===== src/rtl/pipe_stage_skid.sv =====
// -----------------------------------------------------------------------------
// pipe_stage_skid
//
// Pipeline boundary register (IF/ID, ID/EX, EX/MEM, MEM/WB or PC) with a
// valid/ready handshake and a one-entry skid buffer. Because in_ready depends
// only on the registered skid flag plus Stall/Flush, the upstream stage never
// waits on out_ready, and one transfer per cycle is still sustained.
// Flush empties the stage and loads the bubble (NOP) encoding. A saturating
// counter records how many cycles the stage presented no valid entry.
//
// Ports
//   clk        : clock, all state changes on the rising edge
//   Reset      : synchronous active-high reset, overrides everything
//   Stall      : global hold, freezes stage contents (bubble_cnt still counts)
//   Flush      : synchronous kill of both held entries
//   in_valid   : upstream payload valid
//   in_ready   : stage can accept a payload this cycle
//   in_data    : upstream payload
//   out_valid  : registered, out_data carries a live entry
//   out_ready  : downstream accepts
//   out_data   : registered payload (main entry)
//   occupancy  : number of held entries, 0..2
//   bubble_cnt : saturating count of cycles with out_valid low
// -----------------------------------------------------------------------------
module pipe_stage_skid #(
  parameter int                 WIDTH      = 32,
  parameter logic [WIDTH-1:0]   RESET_VAL  = {WIDTH{1'b0}},
  parameter logic [WIDTH-1:0]   BUBBLE_VAL = {WIDTH{1'b0}},
  parameter int                 CNT_W      = 16
) (
  input  logic               clk,
  input  logic               Reset,
  input  logic               Stall,
  input  logic               Flush,
  input  logic               in_valid,
  output logic               in_ready,
  input  logic [WIDTH-1:0]   in_data,
  output logic               out_valid,
  input  logic               out_ready,
  output logic [WIDTH-1:0]   out_data,
  output logic [1:0]         occupancy,
  output logic [CNT_W-1:0]   bubble_cnt
);

  // The FSM state is the occupancy itself.
  localparam logic [1:0] ST_EMPTY = 2'd0;
  localparam logic [1:0] ST_ONE   = 2'd1;
  localparam logic [1:0] ST_FULL  = 2'd2;

  localparam logic [CNT_W-1:0] CNT_MAX = {CNT_W{1'b1}};

  // Registered state
  logic [1:0]        r_state;
  logic              r_out_valid;
  logic              r_skid_valid;
  logic [WIDTH-1:0]  r_main;
  logic [WIDTH-1:0]  r_skid;
  logic [CNT_W-1:0]  r_bubble_cnt;

  // Handshake terms
  logic              w_in_ready;
  logic              w_in_fire;
  logic              w_out_fire;

  // Next-state decisions from the transfer FSM
  logic [1:0]        w_state_nxt;
  logic              w_out_valid_nxt;
  logic              w_skid_valid_nxt;
  logic              w_main_ld_in;
  logic              w_main_ld_skid;
  logic              w_skid_ld_in;

  // Handshake: a stalled stage looks not-ready on both sides, so neither
  // fire term can be true while Stall is high.
  always_comb begin
    w_in_ready = ~r_skid_valid & ~Stall & ~Flush;
    w_in_fire  = in_valid & w_in_ready;
    w_out_fire = r_out_valid & out_ready & ~Stall;
  end

  // Next-state logic for the EMPTY / ONE / FULL transfer FSM.
  always_comb begin
    w_state_nxt      = r_state;
    w_out_valid_nxt  = r_out_valid;
    w_skid_valid_nxt = r_skid_valid;
    w_main_ld_in     = 1'b0;
    w_main_ld_skid   = 1'b0;
    w_skid_ld_in     = 1'b0;
    case (r_state)
      ST_EMPTY: begin
        if (w_in_fire) begin
          w_main_ld_in    = 1'b1;
          w_out_valid_nxt = 1'b1;
          w_state_nxt     = ST_ONE;
        end else begin
          w_state_nxt     = ST_EMPTY;
        end
      end
      ST_ONE: begin
        if (w_in_fire && w_out_fire) begin
          // Pass-through: the departing entry is replaced in the same edge.
          w_main_ld_in     = 1'b1;
          w_state_nxt      = ST_ONE;
        end else if (w_in_fire) begin
          // Downstream is blocked; park the new payload behind the main one.
          w_skid_ld_in     = 1'b1;
          w_skid_valid_nxt = 1'b1;
          w_state_nxt      = ST_FULL;
        end else if (w_out_fire) begin
          w_out_valid_nxt  = 1'b0;
          w_state_nxt      = ST_EMPTY;
        end else begin
          w_state_nxt      = ST_ONE;
        end
      end
      ST_FULL: begin
        // in_ready is low here, so only the drain path applies.
        if (w_out_fire) begin
          w_main_ld_skid   = 1'b1;
          w_skid_valid_nxt = 1'b0;
          w_state_nxt      = ST_ONE;
        end else begin
          w_state_nxt      = ST_FULL;
        end
      end
      default: begin
        // Unreachable encoding: fall back to an empty stage.
        w_state_nxt      = ST_EMPTY;
        w_out_valid_nxt  = 1'b0;
        w_skid_valid_nxt = 1'b0;
      end
    endcase
  end

  // State register: Reset, then Flush, then the FSM update.
  always_ff @(posedge clk) begin
    if (Reset) begin
      r_state      <= ST_EMPTY;
      r_out_valid  <= 1'b0;
      r_skid_valid <= 1'b0;
      r_main       <= RESET_VAL;
      r_skid       <= RESET_VAL;
    end else if (Flush) begin
      // Skid payload is left as-is; its valid flag is what matters.
      r_state      <= ST_EMPTY;
      r_out_valid  <= 1'b0;
      r_skid_valid <= 1'b0;
      r_main       <= BUBBLE_VAL;
    end else begin
      r_state      <= w_state_nxt;
      r_out_valid  <= w_out_valid_nxt;
      r_skid_valid <= w_skid_valid_nxt;
      if (w_main_ld_in) begin
        r_main <= in_data;
      end else if (w_main_ld_skid) begin
        r_main <= r_skid;
      end else begin
        r_main <= r_main;
      end
      if (w_skid_ld_in) begin
        r_skid <= in_data;
      end else begin
        r_skid <= r_skid;
      end
    end
  end

  // Bubble counter: counts edges that start with no valid output, saturates,
  // and survives Flush so mispredict bubbles remain visible.
  always_ff @(posedge clk) begin
    if (Reset) begin
      r_bubble_cnt <= {CNT_W{1'b0}};
    end else if (!r_out_valid && (r_bubble_cnt != CNT_MAX)) begin
      r_bubble_cnt <= r_bubble_cnt + CNT_W'(1);
    end else begin
      r_bubble_cnt <= r_bubble_cnt;
    end
  end

  // Output drive: everything except in_ready comes straight from flops.
  always_comb begin
    in_ready   = w_in_ready;
    out_valid  = r_out_valid;
    out_data   = r_main;
    occupancy  = r_state;
    bubble_cnt = r_bubble_cnt;
  end

endmodule


===== config.mk =====
export PLATFORM = ihp-sg13g2
export DESIGN_NAME = pipe_stage_skid
export DESIGN_NICKNAME = d
export VERILOG_FILES = /design/src/rtl/pipe_stage_skid.sv
export SDC_FILE = /design/constraint.sdc
export NUM_CORES = 1
export LEC_CHECK = 0
export ABC_CLOCK_PERIOD_IN_PS = 1300
export BUFFER_PORTS_ARGS = -buffer_cell sg13g2_buf_2
export CAP_MARGIN = 20
export CORE_ASPECT_RATIO = 1.1
export CORE_MARGIN = 20
export CORE_UTILIZATION = 40
export CTS_CLUSTER_SIZE = 7
export DETAILED_ROUTE_END_ITERATION = 16
export PLACE_DENSITY_LB_ADDON = 0.1
export REMOVE_ABC_BUFFERS = 1
export SYNTH_ARGS = -nofsm -noshare
export SYNTH_HDL_FRONTEND = slang
export SYNTH_SLANG_ARGS = --single-unit
export TNS_END_PERCENT = 1

===== constraint.sdc =====
create_clock -name clk -period 1.3 [get_ports clk]
set_clock_uncertainty 0.05 [all_clocks]
set_input_delay 0.13 -clock clk [delete_from_list [all_inputs] [get_ports clk]]
set_output_delay 0.13 -clock clk [all_outputs]
set_load 0.1 [all_outputs]

==> impl_metrics.yaml, run 1 <==
placed_design:
  finalWeightedCongestion: 0.519
  portBuffers: 89
  dp_hpwl_um: 12800
  place_area_um2: 9310
  dp_cells: 660
  dp_slack_ns: 0.0135
timing:
  max_freq_ghz: 0.799
  setup_violations: 0
  drv_fanout: 1
  tns_ns: 0
  worst_pin_slew_ns: 0.234
  post-route-period-util_pct: 96.3
  hold_violations: 0
  min_period_ns: 1.25
  drv_slew: 0
  slew_headroom_pct: 90.7
  rsz0062_at_grt: "true"
  hold_slack_ns: 0.138
  postLayoutSetupSlackWorst_ns: 0.0479
detailed_routing:
  drtIter0Drc: 207
  metal2_length_um: 8960
  routed_wl_um: 16400
  drtPass1Iterations: 4
  via_per_inst: 5.44
  postRouteAntennaNets: 0
  drc_errors: 0
  wl_metal4_um: 422
  vias: 3939
  dr_wl_metal3_um: 7020
  avgRoutedWirePerCell_um: 22.7
setup_path:
  critPathKind: "reg -> reg"
  critical_path_required_ns: 1.39
  end_kind: "register"
  cp.arrival_ns: 1.34
  startpoint_type: "register"
  crit_fanout: 8
floorplan:
  fp-row-count: 37
  die_y_um: 185
  dieArea_um2: 31700
  io_pins: 90
  die_w_um: 171
  core_um2: 18300
  n_tap_cell: 0
  initial_core_util_pct: 41.5
finish:
  final_area_um2: 10700
  syn_to_final_growth_pct: 40.9
  antenna_cells: 0
  nNetsFinal: 752
  final_common_cell: "nand2_1"
  drive_above_1_share_pct: 19.9
  fin_util_pct: 58.5
  final_cell_mix: "nand2_1 (102), buf_2 (97), tiehi (84), dfrbpq_1 (83), inv_1 (56)"
  stdcell_count: 724
synth:
  synth_warnings: 1
  syn_area_per_cell_um2: 16.8
  yosysSeqAreaShare_pct: 54.1
  ys.flop_type: "dfrbpq_1"
  synth_area_um2: 7610
  yosysUniqueCellTypes: 31
  syn-instance-count: 454
  ys_ff_latch: 84
global_routing:
  grt_pass1_vias: 4084
  gr-usage-all-layers_pct: 7.22
  gr-total-overflow: 0
  grt_max_degree: 17
  grt_first_pass_wirelength_um: 25900
  antenna_found_initial: 0
pwr:
  finalPower_mw: 6.70
  p_leak_nw: 539
  powerDensity_nw_per_um2: 625
  ir_worst_vdd_mv: 11.6
clock_network:
  cts.sinks: 84
  clkTransAtPathRegs_ns: 0.03
  cts_buffer_depth: 2
  tritoncts: "built"
  insertion_delay_ns: 0.29
  numCtsBuffers: 17
  h-tree-depth: 4
  cts_root_buf: "buf_8"
outcome:
  outcome: "complete, but fails checks"
  violations: "fanout limit"
flow_run:
  cap_violations: 0
worst_hold_path:
  hold_class: "in -> reg"
power breakdown:
part | internal [mW] | total, mW | switching, mW
Combinational | 0.159 | 0.423 | 0.264
Sequential | 3.54 | 3.56 | 0.0140
Clock | 1.87 | 2.72 | 0.851
Total | 5.57 | 6.70 | 1.13
area by class of cell:
class | instances | area [um2]
clock buffers | 17 | 749
clock inverters | 12 | 65.3
fillers | 1023 | 7610
inverters | 44 | 240
multi-input cells | 288 | 2800
flip-flops and latches | 84 | 4120
tie cells | 84 | 610
repair buffers | 195 | 2140
flip-flops by register name, summed over array words and instances, names as in the netlist:
| register | count |
|---|---|
| out_valid | 1 |
| bubble_cnt | 16 |
| occupancy | 2 |
| out_data | 32 |
| r_skid | 32 |
| r_skid_valid | 1 |
final timing paths:
kind	startpoint	endpoint	slack, ns	cells after the start
setup / recovery	out_valid	out_data[11]	0.05	6
hold / removal	Flush	out_data[7]	0.14	3
setup reg to reg	out_valid	out_data[11]	0.05	6
hold reg to reg	r_skid[16]	r_skid[16]	0.24	2
synth_stat cells, types with 5 or more instances:
cell type	instances	share of area, %
nand2_1	102	9.7
dfrbpq_1	84	54
a21oi_1	46	5.5
inv_1	44	3.1
a221oi_1	35	6.7
a22oi_1	31	4.4
buf_1	13	1.2
buf_2	10	1.2
nor3_1	10	1.2
nor2_1	9	0.86
buf_4	7	1.3
buf_8	7	2.2
nor2b_1	7	0.84
o21ai_1	6	0.72
nand4_1	5	0.72
cell families after synthesis:
logic type / count (synthesis) / synth area share (%)
simple gates: 165 / 18.3
xor+xnor: 1 / 0.191
other cells: 1 / 0.0954
compound gates: 118 / 17.3
mux: 4 / 0.954
buf+inv: 81 / 9.09
flops: 84 / 54.1
what timing repair did:
item,in CTS,in global routing
endpoints found under the setup margin,0,51
gates resized for setup,0,8
hold endpoints to repair,65,0
setup buffers,0,3
hold buffers,33,0
worst max-delay path: stages, from the launching register on:
cell and delay, ns:
dfrbpq_2 0.19, nand3b_1 0.19, nand2_1 0.18, buf_8 0.12
buf_4 0.11, a22oi_1 0.08, a221oi_1 0.17
per-layer routing:
layer / global-route usage, % / part of all wire, % / up-vias
Metal2: 18.9 / 55 / 1780
Metal5: 0 / 0 / -
Metal3: 10.8 / 43 / 63
Metal1: - / - / 2096
Metal4: 0.0718 / 2.6 / 0
Note: power is estimated with default switching activity, not from simulation.
==> inputs of run 2 (changes only) <==
--- a/config.mk
+++ b/config.mk
@@ -13,7 +13,7 @@
 export CORE_UTILIZATION = 40
 export CTS_CLUSTER_SIZE = 7
 export DETAILED_ROUTE_END_ITERATION = 16
-export PLACE_DENSITY_LB_ADDON = 0.1
+export PLACE_DENSITY = 0.68
 export REMOVE_ABC_BUFFERS = 1
 export SYNTH_ARGS = -nofsm -noshare
 export SYNTH_HDL_FRONTEND = slang
==> run 2 against run 1 <==
Net effect:
- the flow still finishes with violations (fanout limit)
- sequential share of layout area grew 0.37 points
- clock-buffer cell count unchanged
- die area unchanged
- worst hold slack worse by 0.063 ns
- first-iteration DRC count is 1.9% higher
- non-clock buffer count is 3 lower
- core utilization down 0.56 points
- critical path depth increased by 1
- largest cell class unchanged
- largest power group unchanged
- highest routed layer unchanged
==> impl_metrics.yaml, run 2 (synthesized netlist as in run 1, its figures left out) <==
outcome:
  outcome: "complete, but fails checks"
  violations: "fanout limit"
finish:
  fin_util_pct: 57.9
  final_area_um2: 10600
  final_common_cell: "buf_2"
  final_cell_mix: "buf_2 (104), nand2_1 (102), tiehi (84), dfrbpq_1 (83), inv_1 (56)"
  syn_to_final_growth_pct: 39.5
  drive_above_1_share_pct: 19.7
  nNetsFinal: 749
  antenna_cells: 0
floorplan:
  io_pins: 90
  core_um2: 18300
  die_y_um: 185
  dieArea_um2: 31700
  fp-row-count: 37
  initial_core_util_pct: 41.5
  die_w_um: 171
  n_tap_cell: 0
timing:
  hold_slack_ns: 0.0745
  slew_headroom_pct: 89.6
  post-route-period-util_pct: 96.1
  min_period_ns: 1.25
  worst_pin_slew_ns: 0.261
  setup_violations: 0
  max_freq_ghz: 0.800
  drv_fanout: 1
  hold_violations: 0
  drv_slew: 0
placed_design:
  place_area_um2: 9230
  dp_hpwl_um: 13100
  finalWeightedCongestion: 0.512
  portBuffers: 89
pwr:
  powerDensity_nw_per_um2: 631
  p_int_mw: 5.56
  sw_frac_of_total_pct: 17.0
  pwr-share-comb_pct: 6.2
  clockPowerShare_pct: 40.6
  p_leak_nw: 548
  ir_worst_vdd_mv: 8.51
  p_sw_mw: 1.14
  seq_power_share_pct: 53.1
detailed_routing:
  drtPass1Iterations: 4
  via_per_inst: 5.51
  vias: 3976
  avgRoutedWirePerCell_um: 23.2
  drtIter0Drc: 211
  drc_errors: 0
  routed_wl_um: 16700
  wl_metal4_um: 498
  metal2_length_um: 9170
  postRouteAntennaNets: 0
  dr_wl_metal3_um: 7070
clock_network:
  cts_root_buf: "buf_8"
  cts_buffer_depth: 2
  cts.sinks: 84
  insertion_delay_ns: 0.29
  numCtsBuffers: 17
  h-tree-depth: 4
  tritoncts: "built"
  clkTransAtPathRegs_ns: 0.03
flow_run:
  cap_violations: 0
global_routing:
  gr-usage-all-layers_pct: 7.15
  grt_pass1_vias: 4084
  antenna_found_initial: 0
  grt_max_degree: 17
  grt_first_pass_wirelength_um: 25800
  gr-total-overflow: 0
setup_path:
  crit_fanout: 8
  ff2ff_setup_slack_ns: 0.05
  critPathKind: "reg -> reg"
  crit_start: "r_skid_valid"
  cp.arrival_ns: 1.34
  endpoint: "out_data[27]"
  slowest_delay_ns: 0.18
  rr_startpoint: "r_skid_valid"
  ff2ff_path_depth: 7
  r2r-end: "out_data[27]"
  cpMaxStageDelayCell: "dfrbpq_1"
  path_cells: "nor3_2 > and2_1 > buf_8 > buf_4 > buf_2 > a22oi_1 > a221oi_1"
  end_kind: "register"
  startpoint_type: "register"
  critical_path_required_ns: 1.39
worst_hold_path:
  hold_class: "in -> reg"
## run 2: worst min-delay path by stage
| stage | from | slack [ns] | end | cells after the start |
|---|---|---|---|---|
| 2_1_floorplan | Reset | 0.13 | bubble_cnt[15] | 1 |
| 3_3_place_gp | r_skid[7] | 0.24 | out_data[7] | 2 |
| 3_5_place_dp | r_skid[21] | 0.24 | r_skid[21] | 2 |
| 4_1_cts | Reset | 0.07 | bubble_cnt[7] | 3 |
| 5_1_grt | Flush | 0.08 | out_data[2] | 3 |
| 6_report | Flush | 0.07 | out_data[2] | 3 |
## run 2: critical path: cells and delay by family, from the launching register on
kind / cells / cell delay [ns]
buffers and inverters: 3 / 0.31
AND/OR/NAND/NOR: 2 / 0.30
AO/OA/AOI/OAI: 2 / 0.26
flip-flops: 1 / 0.18
## run 2: area by class of cell
| cell class | count | area, um2 |
|---|---|---|
| clock buffer | 17 | 749 |
| clock inverter | 12 | 65.3 |
| fill | 999 | 7720 |
| inverter | 44 | 240 |
| multi-input combinational | 288 | 2800 |
| sequential | 84 | 4120 |
| tie | 84 | 610 |
| timing repair buffer | 192 | 2030 |
## run 2: per-layer routing
metal | track usage [%] | share of wire (%)
Metal5 | 0 | 0
Metal2 | 18.4 | 55
Metal4 | 0.115 | 3.0
Metal3 | 10.9 | 42
## run 2: timing repair
action	4_1_cts	5_1_grt
setup buffers	0	4
gates resized for setup	1	4
setup endpoints to repair	8	17
hold buffers	32	0
pin swaps	0	4
hold endpoints to repair	63	0
## run 2: power by group through the flow
stage | sequential, mW | clock (mW) | combinational, mW
5_1_grt | 3.56 | 2.87 | 0.450
3_3_place_gp | 3.59 | 0 | 0.346
2_1_floorplan | 3.69 | 0 | 0.106
4_1_cts | 3.56 | 2.77 | 0.412
3_5_place_dp | 3.59 | 0 | 0.350
6_report | 3.56 | 2.72 | 0.418
## run 2: through the flow
stage               cells  worst slack [ns]  TNS (ns)  total power, mW
finish                721            0.0507         0             6.70
global route          721          -0.00207  -0.00207             6.88
CTS                   717            0.0255         0             6.74
detailed placement    656           -0.0581    -0.221             3.94
global placement      655            0.0631         0             3.93
floorplan             500            -0.922    -61.01             3.79
==> inputs of run 3 (changes only) <==
--- a/config.mk
+++ b/config.mk
@@ -13,7 +13,9 @@
 export CORE_UTILIZATION = 40
 export CTS_CLUSTER_SIZE = 7
 export DETAILED_ROUTE_END_ITERATION = 16
+export MAX_ROUTING_LAYER = Metal4
 export PLACE_DENSITY = 0.68
+export RECOVER_POWER = 100
 export REMOVE_ABC_BUFFERS = 1
 export SYNTH_ARGS = -nofsm -noshare
 export SYNTH_HDL_FRONTEND = slang
==> run 3 against run 2 <==
Net effect:
- the run still ends with fanout limit unresolved
- register-to-register slack about the same
- die area unchanged
- design area decreased by 0.99%
- core utilization decreased by 0.57 points
- maximum frequency about the same
- first-iteration DRC count decreased by 10%
- non-clock buffer count unchanged
- combinational power decreased by 2%
- sequential cell count unchanged
- final cell count unchanged
- clock power about the same
- critical endpoint unchanged
- largest cell class unchanged
==> impl_metrics.yaml, run 3 (synthesized netlist as in run 1, its figures left out) <==
pwr:
  p_sw_mw: 1.14
  sw_frac_of_total_pct: 17.0
  p_leak_nw: 546
  powerDensity_nw_per_um2: 637
  pwr-share-comb_pct: 6.1
  ir_worst_vdd_mv: 9.02
  seq_power_share_pct: 53.1
  clockPowerShare_pct: 40.7
  p_int_mw: 5.56
  finalPower_mw: 6.69
clock_network:
  clkTransAtPathRegs_ns: 0.03
  numCtsBuffers: 17
  tritoncts: "built"
  cts_buffer_depth: 2
  h-tree-depth: 4
  cts_root_buf: "buf_8"
  insertion_delay_ns: 0.29
  cts.sinks: 84
outcome:
  violations: "fanout limit"
  outcome: "complete, but fails checks"
setup_path:
  rr_startpoint: "r_skid_valid"
  crit_start: "r_skid_valid"
  end_kind: "register"
  critical_path_required_ns: 1.39
  slowest_delay_ns: 0.18
  path_cells: "nor3_2 > and2_1 > buf_8 > buf_4 > buf_2 > a22oi_1 > a221oi_1"
  critPathKind: "reg -> reg"
  crit_fanout: 8
  cpMaxStageDelayCell: "dfrbpq_1"
  cp.arrival_ns: 1.34
  startpoint_type: "register"
floorplan:
  io_pins: 90
  dieArea_um2: 31700
  die_w_um: 171
  n_tap_cell: 0
  die_y_um: 185
  fp-row-count: 37
  initial_core_util_pct: 41.5
  core_um2: 18300
timing:
  post-route-period-util_pct: 96.1
  slew_headroom_pct: 81.6
  hold_violations: 0
  rsz0062_at_grt: "false"
  worst_pin_slew_ns: 0.462
  max_freq_ghz: 0.800
  min_period_ns: 1.25
  postLayoutSetupSlackWorst_ns: 0.0505
  drv_fanout: 1
  setup_violations: 0
  drv_slew: 0
global_routing:
  antenna_found_initial: 0
  gr-total-overflow: 0
  grt_pass1_vias: 4119
  grt_first_pass_wirelength_um: 25900
  grt_max_degree: 17
  gr-usage-all-layers_pct: 9.87
detailed_routing:
  vias: 3955
  drtIter0Drc: 190
  avgRoutedWirePerCell_um: 23.2
  drc_errors: 0
  postRouteAntennaNets: 0
  routed_wl_um: 16700
  via_per_inst: 5.49
  drtPass1Iterations: 4
placed_design:
  finalWeightedCongestion: 0.634
  place_area_um2: 9230
  dp_slack_ns: -0.0581
  portBuffers: 89
  dp_hpwl_um: 13100
finish:
  final_common_cell: "nand2_1"
  regArea_um2: 4120
  syn_to_final_growth_pct: 38.1
  nNetsFinal: 749
  multi_input_area_um2: 2790
  final_area_um2: 10500
  drive_above_1_share_pct: 12.5
  fill_cells: 1029
  final_cell_mix: "nand2_1 (102), buf_1 (96), tiehi (84), dfrbpq_1 (83), inv_1 (56)"
  antenna_cells: 0
flow_run:
  cap_violations: 0
worst_hold_path:
  hold_class: "in -> reg"
  min-delay-start: "Flush"
## run 3: cell types whose count changed in the layout (fill, tap and decap cells not counted)
cell	before	now
buf_1	45	96
nor2b_2	2	1
buf_2	104	53
buf_8	10	9
nor2b_1	6	7
buf_4	2	3
## run 3: worst paths after layout
check | to | slack [ns] | cells after the start
min | out_data[2] | 0.07 | 3
min reg2reg | r_skid[21] | 0.25 | 2
max | out_data[27] | 0.05 | 7
max reg2reg | out_data[27] | 0.05 | 7
## run 3: power groups by stage
stage | Clock (mW) | Combinational, mW | Sequential, mW
after floorplan | 0 | 0.106 | 3.69
after global placement | 0 | 0.346 | 3.59
after detailed placement | 0 | 0.350 | 3.59
after CTS | 2.77 | 0.412 | 3.56
after global routing | 2.87 | 0.444 | 3.56
final | 2.73 | 0.411 | 3.56
## run 3: layout make-up
cell class,count,area share (%)
clock buffers,17,7.13
clock inverters,12,0.622
inverters,44,2.28
multi-input cells,288,26.6
flip-flops and latches,84,39.2
tie cells,84,5.80
repair buffers,192,18.4
## run 3: timing repair
item / CTS / global route
resized for setup: 1 / 5
setup endpoints to repair: 8 / 17
hold buffers: 32 / 0
pin swaps: 0 / 4
endpoints found under the hold margin: 63 / 0
setup buffers: 0 / 4
## run 3: worst max-delay path, delay by kind of cell (launching register included)
kind                   cells  cell delay, ns
buffers and inverters      3            0.31
AND/OR/NAND/NOR            2            0.29
flip-flops                 1            0.18
AO/OA/AOI/OAI              2            0.26
## run 3: layer usage
| metal | share of wire (%) | routed length (um) | vias up | GRT usage, % |
|---|---|---|---|---|
| Metal1 | - | - | 2087 | - |
| Metal2 | 55 | 9230 | 1791 | 18.3 |
| Metal3 | 42 | 7020 | 77 | 10.9 |
| Metal4 | 2.7 | 448 | 0 | 0.115 |
| Metal5 | 0 | 0 | - | - |
## run 3: per-stage QoR
| stage | hold WS [ns] | util [%] | setup TNS [ns] | std cells |
|---|---|---|---|---|
| CTS | 0.0686 | 57.7 | 0 | 717 |
| global route | 0.0807 | 57.3 | 0 | 721 |
| global placement | 0.237 | 50.3 | 0 | 655 |
| floorplan | 0.133 | - | -61.01 | 500 |
| detailed placement | 0.243 | 50.4 | -0.221 | 656 |
| finish | 0.0734 | 57.3 | 0 | 721 |
